## config.mk

```make
export PLATFORM = ihp-sg13g2
export DESIGN_NAME = reg_write_sched
export DESIGN_NICKNAME = d
export VERILOG_FILES = /design/src/rtl/reg_write_sched.sv
export SDC_FILE = /design/constraint.sdc
export NUM_CORES = 1
export LEC_CHECK = 0
export BUFFER_PORTS_ARGS = -buffer_cell sg13g2_buf_1
export CAP_MARGIN = 20
export CELL_PAD_IN_SITES_DETAIL_PLACEMENT = 2
export CELL_PAD_IN_SITES_GLOBAL_PLACEMENT = 2
export CORE_MARGIN = 24
export CORE_UTILIZATION = 35
export CTS_BUF_LIST = sg13g2_buf_4 sg13g2_buf_8
export CTS_CLUSTER_DIAMETER = 150
export DETAILED_ROUTE_END_ITERATION = 8
export PLACE_DENSITY_LB_ADDON = 0.08
export SYNTH_ARGS = -nofsm -noshare
export SYNTH_HDL_FRONTEND = slang
export SYNTH_SLANG_ARGS = --single-unit
```

## constraint.sdc

```tcl
create_clock -name i_clk -period 1 [get_ports i_clk]
set_input_delay 0.3 -clock i_clk [delete_from_list [all_inputs] [get_ports i_clk]]
set_output_delay 0.3 -clock i_clk [all_outputs]
set_load 0.01 [all_outputs]
```

## src/rtl/reg_write_sched.sv

```systemverilog
// ---------------------------------------------------------------------------
// reg_write_sched
//
// Write-port scheduler that sits directly in front of the 3-bit register
// bank. Write requests (address + 3-bit data) arrive over a valid/ready
// handshake and are buffered in a small FIFO. At most one write per cycle is
// issued as a registered one-hot select, write strobe and write data, which
// fan out to every register in the bank. Stall holds issue, flush discards
// everything buffered, and a sticky flag records out-of-range requests.
//
// Parameters
//   NREG    number of registers in the bank (width of o_chosen)
//   ADDR_W  request address width, 2**ADDR_W >= NREG
//   DEPTH   FIFO entries, 1..8
//
// Ports
//   i_clk        rising-edge clock
//   i_rst_n      asynchronous reset, active low
//   i_req_valid  write request present
//   o_req_ready  scheduler can accept a request
//   i_req_addr   target register index
//   i_req_data   value to write
//   i_stall      bank not writable this cycle, hold issue
//   i_flush      discard all buffered requests
//   i_err_clr    clear the sticky error flag
//   o_chosen     one-hot register select (registered)
//   o_w_en       write strobe (registered)
//   o_w_data     write data (registered)
//   o_busy       FIFO non-empty or write strobe high
//   o_err        sticky out-of-range request flag
// ---------------------------------------------------------------------------
module reg_write_sched #(
    parameter int NREG   = 4,
    parameter int ADDR_W = 2,
    parameter int DEPTH  = 2
) (
    input  logic              i_clk,
    input  logic              i_rst_n,
    input  logic              i_req_valid,
    output logic              o_req_ready,
    input  logic [ADDR_W-1:0] i_req_addr,
    input  logic [2:0]        i_req_data,
    input  logic              i_stall,
    input  logic              i_flush,
    input  logic              i_err_clr,
    output logic [NREG-1:0]   o_chosen,
    output logic              o_w_en,
    output logic [2:0]        o_w_data,
    output logic              o_busy,
    output logic              o_err
);

    localparam int CNT_W = $clog2(DEPTH + 1);
    localparam int PTR_W = (DEPTH > 1) ? $clog2(DEPTH) : 1;

    localparam logic [CNT_W-1:0]  DEPTH_C  = CNT_W'(DEPTH);
    localparam logic [PTR_W-1:0]  LAST_PTR = PTR_W'(DEPTH - 1);
    localparam logic [ADDR_W:0]   NREG_C   = (ADDR_W + 1)'(NREG);

    typedef enum logic [1:0] {
        S_IDLE,
        S_ISSUE,
        S_STALLED
    } state_t;

    state_t            r_state;
    state_t            w_stateNext;

    logic [ADDR_W-1:0] r_addrMem [DEPTH];
    logic [2:0]        r_dataMem [DEPTH];
    logic [PTR_W-1:0]  r_wrPtr;
    logic [PTR_W-1:0]  r_rdPtr;
    logic [CNT_W-1:0]  r_count;
    logic [CNT_W-1:0]  w_countNext;

    logic [NREG-1:0]   r_chosen;
    logic [NREG-1:0]   w_chosenNext;
    logic [2:0]        r_wData;
    logic [2:0]        w_dataNext;
    logic              r_err;

    logic              w_accept;
    logic              w_inRange;
    logic              w_push;
    logic              w_pop;
    logic              w_notEmpty;

    // Ready never looks at a same-cycle pop: a full FIFO stays closed for
    // one cycle even while it drains.
    assign o_req_ready = i_rst_n & (r_count < DEPTH_C);

    assign w_accept   = i_req_valid & o_req_ready;
    assign w_inRange  = ({1'b0, i_req_addr} < NREG_C);
    assign w_notEmpty = (r_count != '0);

    // Flush wins over everything, including a push that lands on the same
    // edge; stall only blocks the pop side.
    assign w_push = w_accept & w_inRange & ~i_flush;
    assign w_pop  = w_notEmpty & ~i_stall & ~i_flush;

    always_comb begin
        w_countNext = r_count;
        if (i_flush) begin
            w_countNext = '0;
        end else if (w_push && !w_pop) begin
            w_countNext = r_count + CNT_W'(1);
        end else if (!w_push && w_pop) begin
            w_countNext = r_count - CNT_W'(1);
        end
    end

    // FIFO storage carries no reset: an entry is only read after it was
    // written, and count/pointers are what define validity.
    always_ff @(posedge i_clk) begin
        if (w_push) begin
            r_addrMem[r_wrPtr] <= i_req_addr;
            r_dataMem[r_wrPtr] <= i_req_data;
        end
    end

    always_ff @(posedge i_clk or negedge i_rst_n) begin
        if (!i_rst_n) begin
            r_wrPtr <= '0;
            r_rdPtr <= '0;
            r_count <= '0;
        end else begin
            r_count <= w_countNext;
            if (i_flush) begin
                r_wrPtr <= '0;
                r_rdPtr <= '0;
            end else begin
                if (w_push) begin
                    r_wrPtr <= (r_wrPtr == LAST_PTR) ? '0 : r_wrPtr + PTR_W'(1);
                end
                if (w_pop) begin
                    r_rdPtr <= (r_rdPtr == LAST_PTR) ? '0 : r_rdPtr + PTR_W'(1);
                end
            end
        end
    end

    // Issue decision. The select/strobe/data are computed here and
    // registered, so o_chosen is all-zero in every state except ISSUE.
    // w_data keeps its last issued value when nothing is issued.
    always_comb begin
        w_stateNext  = S_IDLE;
        w_chosenNext = '0;
        w_dataNext   = r_wData;
        if (i_flush) begin
            w_stateNext = S_IDLE;
        end else if (i_stall) begin
            w_stateNext = (w_countNext != '0) ? S_STALLED : S_IDLE;
        end else if (w_notEmpty) begin
            w_stateNext  = S_ISSUE;
            w_chosenNext = NREG'(1) << r_addrMem[r_rdPtr];
            w_dataNext   = r_dataMem[r_rdPtr];
        end
    end

    always_ff @(posedge i_clk or negedge i_rst_n) begin
        if (!i_rst_n) begin
            r_state  <= S_IDLE;
            r_chosen <= '0;
            r_wData  <= '0;
        end else begin
            r_state  <= w_stateNext;
            r_chosen <= w_chosenNext;
            r_wData  <= w_dataNext;
        end
    end

    // A dropped out-of-range request sets the flag even when a clear
    // arrives on the same edge.
    always_ff @(posedge i_clk or negedge i_rst_n) begin
        if (!i_rst_n) begin
            r_err <= 1'b0;
        end else if (w_accept && !w_inRange) begin
            r_err <= 1'b1;
        end else if (i_err_clr) begin
            r_err <= 1'b0;
        end
    end

    assign o_w_en    = (r_state == S_ISSUE);
    assign o_chosen  = r_chosen;
    assign o_w_data  = r_wData;
    assign o_err     = r_err;
    assign o_busy    = w_notEmpty | o_w_en;

endmodule

```

== Word-level counts from Yosys, hierarchy flattened ==
Memory sizes are Yosys's and may differ from the RTL's. A register that Yosys moved wholly into a read port is not among the register bits.
Index checks and enable logic that the tools add are counted.
Storage, ports and cells
  register bits after elaboration: 10
  bits in writable memories: 10
  input bits: 11
  word-level logic and storage cells: 50
  memories kept: 2
Cells by class
  add/sub/neg operators: 4
  magnitude comparators: 1
  eq/ne operators: 1
  shift operators: 1
  muxes and demuxes: 18
  bitwise gates (word level): 8
  reduce and logical (&&, ||, !) cells: 10
Memory list
  r_dataMem: words 2, bits a word 3, rd ports 1, clocked after Yosys merged registers in 1, write ports 1, line 70  | logic [2:0] r_dataMem [DEPTH];
  r_addrMem: words 2, bits a word 2, rd ports 1, clocked after Yosys merged registers in 0, write ports 1, line 69  | logic [ADDR_W-1:0] r_addrMem [DEPTH];
Operator list (count)
  $mux 2: 6
  $mux 4: 3
  $mux 1: 9
  $reduce_bool 2->1: 4
  $and 1x1->1: 5
  $shl 1x2->4 const A: 1
  $logic_not 1->1: 3
  $reduce_and 3->1: 1
  $add 1x1->1 const B: 2
  $add 2x1->2 const B: 1
  $eq 2x1->1 const B: 1
  $logic_and 1x1->1: 2
  $lt 2x2->1 const B: 1
  $not 1->1: 2
  $sub 2x1->2 const B: 1
  $or 1x1->1: 1

== Logic depth before layout (Yosys ltp) ==
  word-level depth: 13
  mapped depth: 4
  depth with buffers taken out: 3

== Worst setup path before layout ==
OpenSTA, ideal clock, no wires.
  path kind: input to register
  start: input port i_rst_n
  end: memory r_addrMem[1][1]
  arrival: 845 ps
  required time: 878 ps
  setup slack: 33 ps
  cell stages on the path: 3
  cells stage by stage: nand3b_1 > nor3_2 > mux2_1
On the way
  word-level cells in the longest chain between the ends: 5
Ends and longest elaborated chain
  start: declaration: line 38  | input logic i_rst_n,
  $and 1x1->1: line 90  | assign o_req_ready = i_rst_n & (r_count < DEPTH_C);
  $and 1x1->1: line 92  | assign w_accept = i_req_valid & o_req_ready;
  $and 1x1->1: line 98  | assign w_push = w_accept & w_inRange & ~i_flush;
  $mux 1: line 115  | if (w_push) begin
  $mux 1 (implied by the code): line 116  | r_addrMem[r_wrPtr] <= i_req_addr;
  end: declaration: line 69
No other way between the ends.

== Final worst setup path ==
  start: register r_count[1]
  end: memory r_dataMem[0][2]
On the way
  word-level cells in the longest chain between the ends: 6
Ends and longest elaborated chain
  start: declaration: line 73  | logic [CNT_W-1:0] r_count;
  start signal: assignment: line 127  | r_count <= w_countNext;
  $lt 2x2->1: line 90
  $and 1x1->1: line 90
  $and 1x1->1: line 92
  $and 1x1->1: line 98
  $mux 1: line 115
  $mux 1 (implied by the code): line 117  | r_dataMem[r_wrPtr] <= i_req_data;
  end: declaration: line 70
No other way between the ends.

==> metrics <==
status=finished clean; Post-Route Utilization=46.7%; Crit path required time=~1.1 ns; CP Launch Type=register; vias after detailed routing=between 700 and 800; post-synthesis cell type count=21; logic gate share of total power=12.5%; Core Region=~4900 sq um; VDD IR-drop max=6.77 mV; Worst-Skew Late Latency=about 0.19 ns; Die H=about 120 um; R2R depth=4; nets=145; max_cap viols=0; Die ar.=14600 sq um; WL Metal2=2150 um; ratio of cells with drive above 1 in the final layout=13.5%; RR Startpoint=r_count[1]$_DFF_PN0_; sequential-to-total area share from yosys stat=60.8%; CTS root buf=buf_4; ANT cells=0; total power=around 2200 uW; relative slew slack=92.9%; Switch Pwr=381 uW; Metal4 routed WL=0 um; Syn Area/Cell=about 22 sq um; num ports=22; initial antenna violation count=0; Seq pwr share=70.1%; Clk pwr share=17.4%; vias in the first global route=750; Slew Limit Fails=0; PortBufs=19; clk buf depth=2; tapcell count=0; Tmin final=0.952 ns; DR pass1 iterations=2; layout overhead on the synthesized area=24.3%; Rows=18; CTS Hold Bufs=0; WL per Instance=27.1 um; xor and xnor fraction of the mapped netlist area=roughly 1.6%; Least-Margin Pin Slew=0.178 ns; post-route antenna net violation count=0; flops & latches, synth=23; post-DP HPWL=2840 um; Initial DRC Count=27; fillers=a little over 300; Hold Violations, Final=0; pre-CTS WS=-0.0838 ns; clk sinks=23; max-fanout violation count=0; vias per cell=5.29; GR Overflow Total=0; RSZ-0062 raised after global routing=true; Tcrit/Tclk final=95.2%; first-pass GRT wire length=around 5200 um; largest family of logic cells by synthesized area=multiplexers; post-route cell area=2300 sq um; Cell Area, Synth=1850 sq um; Final Wtd Congestion=between 0.4 and 0.5; pin count of the biggest net entering global routing=9; clk slew on worst S/H paths=0.05 ns; crit path capture=r_dataMem[0][2]$_DFFE_PP_; number of buffers created by CTS=5; complex-gate fraction of the synthesized area=approximately 5.7%; internal power=1810 uW; Global Route Usage Sum=under 10%; critical path class=register to register; WP data arrival=slightly above 1 ns; highest routing layer actually used=Metal3; Metal3 routed WL=~1500 um; portion of netlist area occupied by mux cells=approximately 16%; Initial Util=37.6%; Sum Neg Setup Slack=0 ns; Yosys warnings=1; power per cell area=952 nW/um^2; Cells after Synth=84; TritonCTS clock tree=built; drt drc=0; die width=121 um; r2r setup slk=0.05 ns; final WL=3610 um; Reg-to-Reg End=r_dataMem[0][2]$_DFFE_PP_; CP startpoint=r_count[1]$_DFF_PN0_; final setup violating endpoints=0; Layout Skew=0.00615 ns; setup ws final=0.0482 ns; area fraction in and, or, nand and nor cells after synthesis=13.4%; CP Capture Type=register; worst hold-check path type=primary input to register; f_max=1.05 GHz; Switching Fraction=between 10% and 20%; H-tree levels=2; Placed Area=2190 sq um; Static Leak=0.174 uW; peak fanout along the critical path=6
synth_stat cells (all sizes together):
cell / instances / area, sq um
nand2b: 3 / 27.2
nand3b: 2 / 25.4
a22oi: 3 / 32.5
nor2b: 5 / 45.4
nor2: 3 / 21.8
a21oi: 4 / 36.3
tiehi: 1 / 7.26
buf: 3 / 23.6
nand2: 1 / 7.26
nand3: 2 / 18.1
nor3: 3 / 49.0
dfrbpq: 23 / 1130
mux2: 16 / 290
inv: 3 / 16.3
and2: 3 / 27.2
tielo: 1 / 7.26
xnor2: 2 / 29.0
or3: 2 / 27.2
o21ai: 4 / 36.3
power groups by stage:
stage | clock network, uW | registers [uW] | logic [uW]
2_1_floorplan | 0 | 1540 | 168
3_3_place_gp | 0 | 1550 | 264
3_5_place_dp | 0 | 1550 | 276
4_1_cts | 398 | 1540 | 279
5_1_grt | 439 | 1550 | 305
6_report | 382 | 1540 | 273
per-layer routing:
layer   GRT usage (%)  vias up
Metal5              0        -
Metal4              0        0
Metal3           5.40        0
Metal2           9.44      308
Metal1              -      396
kinds of logic after synthesis:
logic type                count (synthesis)
DFF                                      23
and+or+nand+nor                          24
buffers and inverters                     6
other                                     2
muxes                                    16
AOI/OAI and AO/OA                        11
xor gates and xnor gates                  2
cell usage in the layout (no fill, tap or decap), types with 2 or more instances in the layout:
| cell type | instances |
|---|---|
| dfrbpq_2 | 2 |
| mux2_1 | 16 |
| nor2b_1 | 5 |
| nand2b_1 | 3 |
| nor2_1 | 2 |
| buf_4 | 5 |
| a22oi_1 | 3 |
| tiehi | 10 |
| dfrbpq_1 | 21 |
| nand3_1 | 2 |
| xnor2_1 | 2 |
| and2_1 | 3 |
| o21ai_1 | 4 |
| inv_1 | 4 |
| buf_8 | 3 |
| nand3b_1 | 2 |
| buf_1 | 31 |
| nor3_2 | 3 |
| a21oi_1 | 4 |
| buf_2 | 3 |
worst max-delay path: stages (launching register included):
cell,delay [ns]
dfrbpq_2,0.21
nand3b_1,0.20
nor3_2,0.15
buf_8,0.12
mux2_1,0.16
final cells by class:
class	count	area, sq um	share of cell area, %
clock inverters	1	5.44	0.236
inverters	3	16.3	0.709
repair buffers	37	323	14.0
flip-flops and latches	23	1130	49.1
clock buffers	5	72.6	3.15
multi-input cells	53	677	29.4
tie cells	11	79.8	3.46
flip-flops by register name, summed over array words and instances (netlist names):
signal,flops
r_wrPtr,1
o_chosen,4
r_dataMem,6
r_rdPtr,1
o_w_data,3
r_count,2
r_addrMem,4
r_state,2
timing repair:
action | CTS | global route
pin swaps | 1 | 1
setup endpoints to repair | 1 | 12
setup buffers | 1 | 3
resized for setup | 1 | 3
stage by stage:
step                      hold WS [ns]  std cells
after floorplan                  0.299         93
after global placement           0.307        123
after detailed placement         0.308        123
after CTS                        0.299        130
after global routing             0.291        133
final                            0.307        133
worst min path at each step:
stage	end	slack, ns	depth (start not counted)	from
5_1_grt	r_dataMem[1][0]$_DFFE_PP_	0.29	2	i_req_data[0]
6_report	r_addrMem[0][0]$_DFFE_PP_	0.31	2	i_req_addr[0]
2_1_floorplan	r_dataMem[0][0]$_DFFE_PP_	0.30	1	r_dataMem[0][0]$_DFFE_PP_
3_3_place_gp	o_w_data[0]$_DFFE_PN0P_	0.31	1	o_w_data[0]$_DFFE_PN0P_
4_1_cts	r_addrMem[0][0]$_DFFE_PP_	0.30	2	i_req_addr[0]
3_5_place_dp	o_w_data[2]$_DFFE_PN0P_	0.31	1	o_w_data[2]$_DFFE_PN0P_
Note: power is estimated with default switching activity, not from simulation.
